File: src/rtl/ifetch_unit.sv
// Instruction-fetch stage: owns the PC, fetches the word at PC over a req/ready/rvalid
// handshake into the instruction register, and guards the response with a timeout.
`timescale 1ns/1ps
module ifetch_unit #(
   parameter logic [31:0] PC_RESET = 32'h0000_0000,
   parameter int unsigned TIMEOUT  = 16
) (
   input  logic        Clk,
   input  logic        Reset_n,
   input  logic        PC_Reset,
   input  logic        PC_LdEn,
   input  logic        PC_Sel,
   input  logic        Fetch_Req,
   output logic        imem_req,
   output logic [31:0] imem_addr,
   input  logic        imem_ready,
   input  logic        imem_rvalid,
   input  logic [31:0] imem_rdata,
   output logic [31:0] Instr,
   output logic        Instr_Valid,
   output logic [31:0] PC,
   output logic        Busy,
   output logic        Fetch_Err
);

   localparam int unsigned    CntW       = (TIMEOUT > 1) ? $clog2(TIMEOUT) : 1;
   localparam logic [CntW-1:0] CntMax    = CntW'(TIMEOUT - 1);
   localparam logic [31:0]    PcResetAln = {PC_RESET[31:2], 2'b00};

   typedef enum logic [1:0] {
      StIdle,
      StReq,
      StWait
   } state_e;

   state_e            r_state;
   state_e            w_state_nxt;
   logic [31:0]       r_pc;
   logic [31:0]       w_pc_nxt;
   logic [31:0]       r_ir;
   logic [31:0]       w_ir_nxt;
   logic              r_instr_valid;
   logic              w_instr_valid_nxt;
   logic [31:0]       r_addr;
   logic [31:0]       w_addr_nxt;
   logic [CntW-1:0]   r_cnt;
   logic [CntW-1:0]   w_cnt_nxt;
   logic              r_fetch_err;
   logic              w_fetch_err_nxt;

   logic [31:0]       w_pc_plus4;
   logic [31:0]       w_br_off;
   logic [31:0]       w_pc_target;

   // Branch offset is a signed word displacement taken from the low half of IR.
   assign w_pc_plus4  = r_pc + 32'd4;
   assign w_br_off    = {{14{r_ir[15]}}, r_ir[15:0], 2'b00};
   assign w_pc_target = w_pc_plus4 + w_br_off;

   // PC is updated independently of the fetch FSM; an in-flight request uses r_addr.
   always_comb begin
      w_pc_nxt = r_pc;
      if (PC_Reset) begin
         w_pc_nxt = PcResetAln;
      end else if (PC_LdEn) begin
         w_pc_nxt = PC_Sel ? w_pc_target : w_pc_plus4;
      end
      w_pc_nxt[1:0] = 2'b00;
   end

   always_comb begin
      w_state_nxt       = r_state;
      w_ir_nxt          = r_ir;
      w_instr_valid_nxt = r_instr_valid;
      w_addr_nxt        = r_addr;
      w_cnt_nxt         = r_cnt;
      w_fetch_err_nxt   = 1'b0;
      unique case (r_state)
         StIdle: begin
            if (Fetch_Req) begin
               w_addr_nxt        = {r_pc[31:2], 2'b00};
               w_instr_valid_nxt = 1'b0;
               w_state_nxt       = StReq;
            end
         end
         StReq: begin
            if (imem_ready) begin
               w_cnt_nxt   = '0;
               w_state_nxt = StWait;
            end
         end
         StWait: begin
            // Data arriving on the timeout edge still wins over the error.
            if (imem_rvalid) begin
               w_ir_nxt          = imem_rdata;
               w_instr_valid_nxt = 1'b1;
               w_state_nxt       = StIdle;
            end else if (r_cnt == CntMax) begin
               w_ir_nxt          = 32'h0000_0000;
               w_instr_valid_nxt = 1'b1;
               w_fetch_err_nxt   = 1'b1;
               w_state_nxt       = StIdle;
            end else begin
               w_cnt_nxt = r_cnt + 1'b1;
            end
         end
         default: begin
            w_state_nxt = StIdle;
         end
      endcase
   end

   always_ff @(posedge Clk or negedge Reset_n) begin
      if (!Reset_n) begin
         r_state       <= StIdle;
         r_pc          <= PcResetAln;
         r_ir          <= 32'h0000_0000;
         r_instr_valid <= 1'b0;
         r_addr        <= 32'h0000_0000;
         r_cnt         <= '0;
         r_fetch_err   <= 1'b0;
      end else begin
         r_state       <= w_state_nxt;
         r_pc          <= w_pc_nxt;
         r_ir          <= w_ir_nxt;
         r_instr_valid <= w_instr_valid_nxt;
         r_addr        <= w_addr_nxt;
         r_cnt         <= w_cnt_nxt;
         r_fetch_err   <= w_fetch_err_nxt;
      end
   end

   assign imem_req    = (r_state == StReq);
   assign imem_addr   = r_addr;
   assign Instr       = r_ir;
   assign Instr_Valid = r_instr_valid;
   assign PC          = r_pc;
   assign Busy        = (r_state != StIdle);
   assign Fetch_Err   = r_fetch_err;

endmodule

File: config.mk
export PLATFORM = ihp-sg13g2
export DESIGN_NAME = ifetch_unit
export DESIGN_NICKNAME = d
export VERILOG_FILES = /design/src/rtl/ifetch_unit.sv
export SDC_FILE = /design/constraint.sdc
export NUM_CORES = 1
export LEC_CHECK = 0
export BUFFER_PORTS_ARGS = -buffer_cell sg13g2_buf_2
export CORE_UTILIZATION = 45
export DETAILED_ROUTE_END_ITERATION = 16
export GPL_TIMING_DRIVEN = 0
export PLACE_DENSITY = 0.77
export REMOVE_ABC_BUFFERS = 1
export SYNTH_ARGS = -nofsm -noshare
export SYNTH_HDL_FRONTEND = slang
export SYNTH_SLANG_ARGS = --single-unit
File: constraint.sdc
create_clock -name Clk -period 2.6 [get_ports Clk]
set_input_delay 0.26 -clock Clk [delete_from_list [all_inputs] [get_ports Clk]]
set_output_delay 0.26 -clock Clk [all_outputs]
set_load 0.01 [all_outputs]
## Yosys cells after proc, flatten, opt, wreduce, memory -nomap -nowiden

Index checks and enable logic that the tools add are counted.

- Flip-flop bits (word level): 100
- Input bits: 40
- Output and inout port bits: 100
- Word-level logic and storage cells: 50

- $add $sub $neg: 3
- Equal/unequal tests: 8
- Mux-type cells: 21
- Reduce and logical (&&, ||, !) cells: 11

Operator list:

| kind | count |
|---|---|
| 32-bit two-way mux | 5 |
| 32-bit by 3-bit adder with 32-bit output, second input constant | 1 |
| 32-bit adder | 1 |
| 4-bit two-way mux | 3 |
| 2-bit nonzero test | 5 |
| 2-bit two-way mux | 4 |
| 4-bit one-hot mux with 2 select lines | 1 |
| 1-bit two-way mux | 6 |
| 2-bit != test, second input constant | 3 |
| 2-bit one-hot mux with 3 select lines | 1 |
| 3-bit AND reduction | 2 |
| 4-bit by 1-bit adder with 4-bit output, second input constant | 1 |
| 4-bit == test, second input constant | 1 |
| 2-bit AND reduction | 2 |
| 4-bit AND reduction | 1 |
| 3-bit != test, second input constant | 1 |
| 2-bit by 1-bit == test with 1-bit output, second input constant | 1 |
| 2-bit == test, second input constant | 1 |
| 2-bit zero test | 1 |
| 2-bit by 1-bit != test with 1-bit output, second input constant | 1 |
| 1-bit one-hot mux with 2 select lines | 1 |

## Logic depth before layout (Yosys ltp)

Gate-level depths: netlist of run 1.

- Depth after elaboration: 5
- Gate-level depth with buffers: 16
- Mapped depth without buffers: 11

## Worst setup path after synthesis of run 1

Ideal clock, no wire load.

- Kind: reg-to-reg
- Start: reg r_pc[5], in the netlist PC[5]
- End: reg r_pc[21], in the netlist PC[21]
- Setup time: 122 ps
- Arrival: 2177 ps
- Required time: 2478 ps
- Slack: 301 ps
- Stages on the path, launching flop included: 15
- Path buffers: 3
- Clock period less this slack: 2299 ps
- Path through: dfrbpq_1 buf_8 and4_1 buf_2 a221oi_1 nor4_1 nor4_1 a221oi_1 a221oi_1 buf_4 a221oi_1 and2_2 mux2_1 mux2_1 mux2_1

- Cells in the longest elaborated chain, start to end: 5

Ends and longest elaborated chain:

| what | line | text |
|---|---|---|
| from (decl) | 38 | `logic [31:0] r_pc;` |
| from (signal assigned) | 116 | `r_pc <= PcResetAln;` |
| from (signal assigned) | 124 | `r_pc <= w_pc_nxt;` |
| 32-bit by 3-bit adder with 32-bit output * | 56 | `assign w_pc_plus4 = r_pc + 32'd4;` |
| 32-bit adder | 58 | `assign w_pc_target = w_pc_plus4 + w_br_off;` |
| 32-bit two-way mux * | 66 | `w_pc_nxt = PC_Sel ? w_pc_target : w_pc_plus4;` |
| 32-bit two-way mux * | 65 | `end else if (PC_LdEn) begin` |
| 32-bit two-way mux * | 63 | `if (PC_Reset) begin` |

Mark *: on every way between the ends. The rest lies on a longest branch, timed or not. The select of a mux whose other input is x is not followed.
A chain may end at the register's enable or synchronous reset.

## Worst setup path in the final report of run 1

- Start: reg r_pc[6], in the netlist PC[6]
- End: reg r_pc[24], in the netlist PC[24]

Same word-level chain as after synthesis.

==> impl_results.md, run 1 <==
- Run status: complete, but fails checks
- Violated checks: fanout limit
- Ports: 140
- Setup violations, final: 0
- Share of the synthesized area in the top cell type: roughly 38%
- Seq/Total Area, Yosys: a little under two fifths
- Core footprint: between 0.02 and 0.03 mm^2
- Worst R2R Path Depth: 16
- Gate Count Post-Synth: ~900
- DR WL/cell: roughly 28 um
- Yosys warns: 1
- TNS Setup: 0 ps
- Port buffer count: around 140
- Die width: 204.6 um
- Worst slew margin: 85.36%
- Grt Metal4 use: less than 1%
- CTS max path bufs: 2
- Pins Over Slew Limit: 0
- Die Ht: ~200 um
- Hold Path Depth: 2
- Post-synth top flop: dfrbpq_1
- DP Worst Slack: -594.6 ps
- Die Area: around 0.042 mm^2
- Via count: between 7,000 and 8,000
- Metal3 Usage GRT: between 10% and 20%
- GR Overflow Total: 0
- Total power: 6.719 mW
- Ant diodes: 0
- Most used routing layer in global routing: Metal2
- Clock sink total: 100
- Clock skew: 5.525 ps
- Largest net degree at the start of global routing: 17
- Initial antenna violation count: 0
- Initial core utilization: 46.06%
- Post-DP HPWL: 24,510 um
- Hold Vio Cnt, Final: 0
- Leak pwr: between 800 and 900 nW
- Syn avg cell area: approximately 14 um^2
- Hold_buf cts: 0
- Row count: 44
- Via density: 6.607
- Antenna Nets Post-Route: 0
- GRT Total Usage: approximately a tenth
- P per Cell Area: ~440 mW/mm^2
- Area Growth Syn to Fin: 18.81%
- Clock root cell: buf_8
- Min cycle time layout: around 2500 ps
- Max-fanout violation count: 1
- Multi-input logic area: between 0.006 and 0.007 mm^2
- Crit. End Element: register
- Final critical-path share of the clock period: 97.93%
- Top post-synthesis cells by count: dfrbpq_1 (100), nor2_1 (77), nand2_1 (75)
- Fin worst setup slack: 53.90 ps
- Measured slew at the worst slew-check pin: ~370 ps
- Register Area: ~0.0049 mm^2
- WL final: approximately 32,000 um
- Global-route wire length before repair: roughly 49,000 um
- Cell variety after synth: 42
- Final std cells w/o fill: between 1,000 and 1,500
- Share of cells above drive strength 1: between 10% and 20%
- Max-cap viol count: 0
- Synthesis-stage register bit count: 100
- Req. time, crit path: roughly 2800 ps
- Htree depth: 4
- GRT Metal2 Usage: between 20% and 30%
- F_max: between 0.3 and 0.4 GHz
- Synth area leader: dfrbpq_1
- Crit-path max FO: 8
- Post-Place Cells: 1,076
- Detailed Routing Iterations Pass 1: 5
- Nets: 1,174
- Top-count cell post-synth: dfrbpq_1
- RePlAce Congestion: 0.5669
- Maximum VDD drop: approximately 10 mV
- Num CTS Buffers: 17
- Arr. time, crit path: 2730 ps
- Clk Latency, worst-skew pair: 300 ps
- Filler Cell Count: about 1,600
- TritonCTS clock tree: done
- HP Class: primary input to register
- Kind of critical path: register to register
- Vias in the first global route: 7,042
- Well Taps: 0
- Netlist Area Pre-Place: 0.01294 mm^2
- CP Launch Type: register
- Top cells by area, synth: dfrbpq_1 (38%), o21ai_1 (5.0%), mux2_1 (4.8%)
- Clk slew on worst S/H paths: about 30 ps
- Drt drc: 0
- Starting DRT DRC Count: between 700 and 800
-- cell families (layout without fill, tap and decap cells) --
kind of cell,Yosys count,after routing,share of synthesized area [%]
compound gates,209,209,16.63
xor+xnor,38,38,4.263
buf+inv,160,387,10.12
flops,100,100,37.86
mux,35,35,4.922
other cells,1,4,0.05609
simple gates,371,371,26.15
-- path summary, 6_finish.rpt --
kind	startpoint	end	slack, ps
min in group asynchronous	Reset_n	imem_addr[30]	310
max in group asynchronous	Reset_n	Instr[21]	1500
max	PC[6]	PC[24]	50
min reg2reg	imem_addr[9]	imem_addr[9]	280
max reg2reg	PC[6]	PC[24]	50
min	imem_rvalid	Fetch_Err	120
-- what timing repair did --
action                                  CTS  global route
resized for setup                        14            19
setup buffers                            14            26
hold endpoints to repair                  0             0
endpoints found under the setup margin   18            17
pin swaps                                11            16
-- per-layer routing --
layer,up-vias,routed length [um]
Metal1,3695,-
Metal2,3439,15270
Metal3,403,14480
Metal4,21,2336
Metal5,-,126
-- critical path: stages, from the launching register on --
cell and delay, ps:
dfrbpq_1 190, buf_1 170, nand4_1 160, buf_2 120, buf_1 100, nor2_1 150, a21oi_1 110, o21ai_1 110
a221oi_1 100, a221oi_1 220, buf_4 160, a21o_2 160, buf_4 150, and2_2 140, a21oi_1 110, or4_1 220
nand4_1 50
-- stage by stage --
stage	cell area [um^2]	utilization [%]	hold WS (ps)
finish	15380	54.72	120.6
global route	15380	54.72	101.9
CTS	15100	53.74	101.2
detailed placement	14110	50.21	275.2
global placement	13250	47.13	271.8
floorplan	12020	-	280.1
-- state kept, by name, indices dropped and copies added (netlist names) --
name and cells:
Instr 32, PC 30, imem_addr 30, r_cnt 4, r_state 2, Fetch_Err 1
Instr_Valid 1
-- layout make-up --
class                   instances  share of cell area, %
clock buffers                  17                  4.873
clock inverters                12                 0.4248
tie cells                       4                 0.1888
flip-flops and latches        100                  31.86
multi-input cells             653                  44.35
repair buffers                293                  15.92
inverters                      65                  2.383
-- cells in the final DEF (no fill, tap or decap), drive strengths merged --
master and count:
buf 310, nand4 17, inv 77, or3 14, or2 17, nand3b 4, a22oi 51, a21oi 53
a21o 14, tielo 4, nand2b 13, and3 9, nand2 78, nor2 81, nor3 33, mux2 35
nand3 30, and4 7, a221oi 19, xnor2 33, or4 8, nor2b 13, o21ai 72, dfrbpq 100
xor2 5, and2 25, nor4 22
-- report_power, final --
| group | internal, mW | switching (mW) | total, mW |
|---|---|---|---|
| clock network | 0.936 | 0.487 | 1.42 |
| logic | 0.969 | 1.32 | 2.29 |
| registers | 2.77 | 0.235 | 3.01 |
Note: power is estimated with default switching activity, not from simulation.
==> inputs of run 2 (changes only) <==
CORE_UTILIZATION = 30   (was 45)
PLACE_DENSITY = 0.58   (was 0.77)
==> impl_results.md, run 2 (synthesis gave the netlist of run 1 again) <==
- Run status: complete, but fails checks (unchanged)
- Violated checks: fanout limit (unchanged)
- Fin util: 36.95% (was 54.72%)
- WL final: 34,920 um (was 32,210 um)
- Clock root cell: buf_8 (unchanged)
- TritonCTS clock tree: done (unchanged)
- Detailed Routing Iterations Pass 1: 5 (unchanged)
- Fin worst setup slack: 102.3 ps (was 53.90 ps)
- Clk Latency, worst-skew pair: 310 ps (was 300 ps)
- Share of cells above drive strength 1: 19.76% (was 17.74%)
- Clock sink total: 100 (unchanged)
- Post-Place Cell Area: 0.01410 mm^2 (was 0.01411 mm^2)
- Final critical-path share of the clock period: 96.07% (was 97.93%)
- Largest net degree at the start of global routing: 17 (unchanged)
- Hold Path Depth: 2 (unchanged)
- Leak pwr: 1736 nW (was 884.4 nW)
- Drt drc: 0 (unchanged)
- Starting DRT DRC Count: 468 (was 701)
- RePlAce Congestion: 0.5134 (was 0.5669)
- Max-fanout violation count: 1 (unchanged)
- DP Worst Slack: -482.3 ps (was -594.6 ps)
- Die width: 242.7 um (was 204.6 um)
- Max-cap viol count: 0 (unchanged)
- Measured slew at the worst slew-check pin: 395.1 ps (was 367.1 ps)
- Sequential share of power: 43.8% (was 44.8%)
- Switching fraction of total power: 30.87% (was 30.35%)
- Via count: 7,422 (was 7,558)
- Antenna Nets Post-Route: 0 (unchanged)
- Htree depth: 4 (unchanged)
- Via density: 6.404 (was 6.607)
- Int Power: 4.773 mW (was 4.679 mW)
- GR Overflow Total: 0 (unchanged)
- HP Start: imem_rvalid (unchanged)
- Ports: 140 (unchanged)
- Clk pwr share: 21.3% (was 21.2%)
- Post-Place Cells: 1,075 (was 1,076)
- Die Ht: 242.7 um (was 204.6 um)
- Maximum VDD drop: 7.523 mV (was 9.991 mV)
- Global-route wire length before repair: 51,980 um (was 48,560 um)
- Crit Reg-Reg Startpoint: PC[4] (was PC[6])
- Initial antenna violation count: 0 (unchanged)
- Most frequent cells in the layout: buf_2 (153), buf_1 (143), dfrbpq_1 (93) (was buf_2 (145), buf_1 (140), dfrbpq_1 (100))
- Row count: 54 (was 44)
- Crit. End Element: register (unchanged)
- Req. time, crit path: 2780 ps (was 2790 ps)
- Vias in the first global route: 7,304 (was 7,042)
- P per Cell Area: 441.5 mW/mm^2 (was 436.9 mW/mm^2)
- Max reg flops: 32 (unchanged)
- CTS max path bufs: 2 (unchanged)
- Clock skew: 15.05 ps (was 5.525 ps)
- Well Taps: 0 (unchanged)
- RR Endpoint: PC[21] (was PC[24])
- Num CTS Buffers: 17 (unchanged)
- Setup slack, reg-to-reg: 100 ps (was 50 ps)
- Setup violations, final: 0 (unchanged)
- DR WL/cell: 30.13 um (was 28.16 um)
- Hold Vio Cnt, Final: 0 (unchanged)
- Gate power share: 34.9% (was 34.0%)
- Die Area: 0.05890 mm^2 (was 0.04186 mm^2)
- Kind of critical path: register to register (unchanged)
- Port buffer count: 135 (unchanged)
- Min cycle time layout: 2498 ps (was 2546 ps)
- Worst Hold End: Fetch_Err (unchanged)
- GRT Total Usage: 7.696% (was 10.01%)
- Total power: 6.906 mW (was 6.719 mW)
- Area Growth Syn to Fin: 20.85% (was 18.81%)
- Post-DP HPWL: 26,630 um (was 24,510 um)
- F_max: 0.4004 GHz (was 0.3928 GHz)
- Crit-path max FO: 7 (was 8)
- Ant diodes: 0 (unchanged)
- Net Sw Power: 2.132 mW (was 2.039 mW)
- Clk slew on worst S/H paths: 30 ps (about the same)
- Final std cells w/o fill: 1,159 (was 1,144)
- Worst slew margin: 84.24% (was 85.36%)
- HP Class: primary input to register (unchanged)
- Pins Over Slew Limit: 0 (unchanged)
- Post-route cell area: 0.01564 mm^2 (was 0.01538 mm^2)
- Initial core utilization: 30.58% (was 46.06%)
- Most common cell after layout, fill and taps aside: buf_2 (unchanged)
- Nets: 1,189 (was 1,174)
- Worst R2R Path Depth: 16 (unchanged)
- CP Launch Type: register (unchanged)
- Arr. time, crit path: 2680 ps (was 2730 ps)
- RSZ-0062 raised after global routing: yes
- Core footprint: 0.04233 mm^2 (was 0.02810 mm^2)
-- run 2: layout make-up --
cell class                      count  area, um^2
Multi-Input combinational cell    653        6853
Clock buffer                       17       749.3
Sequential cell                   100        4912
Fill cell                        2779       26690
Timing Repair Buffer              308        2664
Inverter                           65       368.3
Tie cell                            4       29.03
Clock inverter                     12       65.32
-- run 2: critical path: stages (launching register included) --
cell and delay, ps:
dfrbpq_2 190, buf_8 80, nor4_2 150, a221oi_1 100, buf_2 120, a221oi_1 190, nor4_1 100, a221oi_1 150
buf_2 120, a221oi_1 70, buf_2 120, buf_8 90, a221oi_1 200, and2_2 170, mux2_1 170, mux2_1 170
mux2_1 160
-- run 2: routing by layer --
layer | global-route usage (%) | routed length [um]
Metal5 | 0 | 4
Metal4 | 0 | 1211
Metal3 | 12.92 | 16350
Metal2 | 18.35 | 17360
-- run 2: power by group through the flow --
stage / Sequential (mW) / Clock, mW / Combinational [mW]
6_report: 3.03 / 1.47 / 2.41
2_1_floorplan: 3.21 / 0 / 1.08
4_1_cts: 3.01 / 1.51 / 2.35
5_1_grt: 3.07 / 1.57 / 2.67
3_5_place_dp: 3.02 / 0 / 2.25
3_3_place_gp: 3.26 / 0 / 1.84
-- run 2: timing repair --
item,in CTS,in global routing
pin swaps,15,23
gates cloned,0,0
setup endpoints to repair,18,16
hold buffers,0,0
setup buffers,39,23
endpoints found under the hold margin,0,0
gates resized for setup,26,38
-- run 2: worst max path at each step --
stage / start / end / slack, ps / depth (start not counted)
floorplan: PC[8] / PC[21] / -120 / 10
global placement: PC[4] / PC[31] / -980 / 10
detailed placement: PC[8] / PC[29] / -480 / 14
CTS: Instr[6] / PC[21] / 2 / 15
global route: PC[4] / PC[21] / -90 / 16
finish: PC[4] / PC[21] / 100 / 16
-- run 2: metrics by stage --
step                setup TNS [ps]  hold slack [ps]
CTS                              0            86.47
finish                           0            120.0
detailed placement           -6225            275.8
global placement            -14370            271.4
floorplan                    -1081            280.1
global route                -286.7            84.60
==> inputs of run 3 (changes only) <==
CORE_UTILIZATION = 58   (was 30)
PLACE_DENSITY = 0.93   (was 0.58)
SLEW_MARGIN = 20   (was unset)
==> impl_results.md, run 3 (synthesis gave the netlist of run 1 again) <==
- Run status: complete, but fails checks (unchanged)
- Crit. End Element: register (unchanged)
- Share of cells above drive strength 1: 19.45% (was 19.76%)
- Hold_buf cts: 0 (unchanged)
- Row count: 39 (was 54)
- Ant diodes: 0 (unchanged)
- Final critical-path share of the clock period: 100.8% (was 96.07%)
- Initial antenna violation count: 0 (unchanged)
- Gate power share: 35.1% (was 34.9%)
- Via count: 8,090 (was 7,422)
- DP Worst Slack: -362.4 ps (was -482.3 ps)
- Num CTS Buffers: 17 (unchanged)
- Net Sw Power: 2.138 mW (was 2.132 mW)
- Post-Place Cell Area: 0.01410 mm^2 (unchanged)
- Max-fanout violation count: 1 (unchanged)
- Starting DRT DRC Count: 900 (was 468)
- Post-DP HPWL: 24,250 um (was 26,630 um)
- Ports: 140 (unchanged)
- GRT Total Usage: 12.51% (was 7.696%)
- Area Growth Syn to Fin: 18.95% (was 20.85%)
- Vias in the first global route: 7,212 (was 7,304)
- Die Ht: 184.4 um (was 242.7 um)
- Sequential share of power: 44.2% (was 43.8%)
- Htree depth: 4 (unchanged)
- Multi-input logic area: 0.006831 mm^2 (was 0.006853 mm^2)
- Hold Vio Cnt, Final: 0 (unchanged)
- TritonCTS clock tree: done (unchanged)
- Total power: 6.851 mW (was 6.906 mW)
- Max reg flops: 32 (unchanged)
- CTS max path bufs: 2 (unchanged)
- Most frequent cells in the layout: buf_2 (150), buf_1 (118), dfrbpq_1 (95) (was buf_2 (153), buf_1 (143), dfrbpq_1 (93))
- Fin util: 70.18% (was 36.95%)
- Measured slew at the worst slew-check pin: 392.5 ps (was 395.1 ps)
- Setup violations, final: 2 (was 0)
- F_max: 0.3815 GHz (was 0.4004 GHz)
- Clock skew: 5.777 ps (was 15.05 ps)
- Pins Over Slew Limit: 0 (unchanged)
- Int Power: 4.713 mW (was 4.773 mW)
- Post-route cell area: 0.01540 mm^2 (was 0.01564 mm^2)
- Arr. time, crit path: 2800 ps (was 2680 ps)
- Well Taps: 0 (unchanged)
- Via density: 7.153 (was 6.404)
- Register Area: 0.004908 mm^2 (was 0.004912 mm^2)
- Die Area: 0.03400 mm^2 (was 0.05890 mm^2)
- Leak pwr: 522.1 nW (was 1736 nW)
- RSZ-0062 raised after global routing: yes (unchanged)
- Clock root cell: buf_8 (unchanged)
- Max-cap viol count: 0 (unchanged)
- Crit-path max FO: 8 (was 7)
- Antenna Nets Post-Route: 0 (unchanged)
- Clock sink total: 100 (unchanged)
- Port buffer count: 135 (unchanged)
- P per Cell Area: 445.0 mW/mm^2 (was 441.5 mW/mm^2)
- Clk pwr share: 20.8% (was 21.3%)
- Min Hold Slack: 121.8 ps (was 120.0 ps)
- Largest net degree at the start of global routing: 17 (unchanged)
- Worst slew margin: 84.35% (was 84.24%)
- Fin worst setup slack: -21.33 ps (was 102.3 ps)
- Drt drc: 0 (unchanged)
- Clk slew on worst S/H paths: 30 ps (about the same)
- Core footprint: 0.02194 mm^2 (was 0.04233 mm^2)
- Kind of critical path: register to register (unchanged)
- Filler Cell Count: 984 (was 2,779)
- Die width: 184.4 um (was 242.7 um)
- Switching fraction of total power: 31.20% (was 30.87%)
- Nets: 1,161 (was 1,189)
- Global-route wire length before repair: 49,770 um (was 51,980 um)
- Violated checks: fanout limit, setup timing (was fanout limit)
- Initial core utilization: 59.00% (was 30.58%)
- HP Class: primary input to register (unchanged)
- Maximum VDD drop: 5.686 mV (was 7.523 mV)
- CP Launch Type: register (unchanged)
- WL final: 34,730 um (was 34,920 um)
- DR WL/cell: 30.71 um (was 30.13 um)
- Most common cell after layout, fill and taps aside: buf_2 (unchanged)
- Req. time, crit path: 2780 ps (about the same)
- RePlAce Congestion: 0.5450 (was 0.5134)
- GR Overflow Total: 0 (unchanged)
- Min cycle time layout: 2621 ps (was 2498 ps)
- Clk Latency, worst-skew pair: 300 ps (was 310 ps)
- Detailed Routing Iterations Pass 1: 5 (unchanged)
[run 3: cell count changes in the layout (fill, tap and decap cells not counted), sizes merged]
cell	change
buf	-28
[run 3: critical path, cell delays in order, from the launching register on]
cell      delay, ps
dfrbpq_1        260
buf_2           140
nand4_1         190
buf_1           130
buf_1           110
nor4_1          190
nor4_2          110
nor3_1          100
or2_2           110
a221oi_1         30
buf_2           130
buf_8           100
a221oi_1        230
a21oi_2         140
buf_1            90
a221oi_1        210
or3_1           150
a21oi_1          60
[run 3: area by class of cell]
class / instances / share of cell area, %
sequential: 100 / 31.88
inverter: 65 / 2.381
clock inverter: 12 / 0.4243
timing repair buffer: 280 / 15.89
multi-input combinational: 653 / 44.37
clock buffer: 17 / 4.867
tie: 4 / 0.1886
[run 3: power groups by stage]
stage	sequential (mW)	clock (mW)	combinational, mW
after floorplan	3.21	0	1.08
after global placement	3.23	0	1.78
after detailed placement	3.01	0	2.23
after CTS	3.00	1.43	2.26
after global routing	3.07	1.49	2.61
final	3.03	1.42	2.40
[run 3: stage by stage]
stage / TNS, ps / std cells
final: -31.36 / 1131
after global routing: -904.1 / 1131
after CTS: 0 / 1111
after detailed placement: -4216 / 1075
after global placement: -11630 / 957
after floorplan: -1081 / 822
[run 3: repair_timing]
action | 4_1_cts | 5_1_grt
pin swaps | 6 | 29
setup buffers | 7 | 22
resized for setup | 12 | 43
hold endpoints to repair | 0 | 0
endpoints found under the setup margin | 18 | 17
[run 3: routing by layer]
metal   wire, um  track usage, %  up-vias
Metal2     15400           32.21     3616
Metal4      4728          0.5430       39
Metal1         -               -     3669
Metal5       143               0        -
Metal3     14460           18.81      766
[run 3: worst paths after layout]
path / start / end / slack, ps / cells after the start
setup reg to reg: PC[8] / PC[27] / -20 / 17
min in group asynchronous: Reset_n / imem_addr[5] / 530 / 3
max in group asynchronous: Reset_n / r_cnt[3] / 1470 / 5
setup / recovery: PC[8] / PC[27] / -20 / 17
hold reg to reg: imem_addr[9] / imem_addr[9] / 280 / 2
hold / removal: imem_rvalid / Fetch_Err / 120 / 2
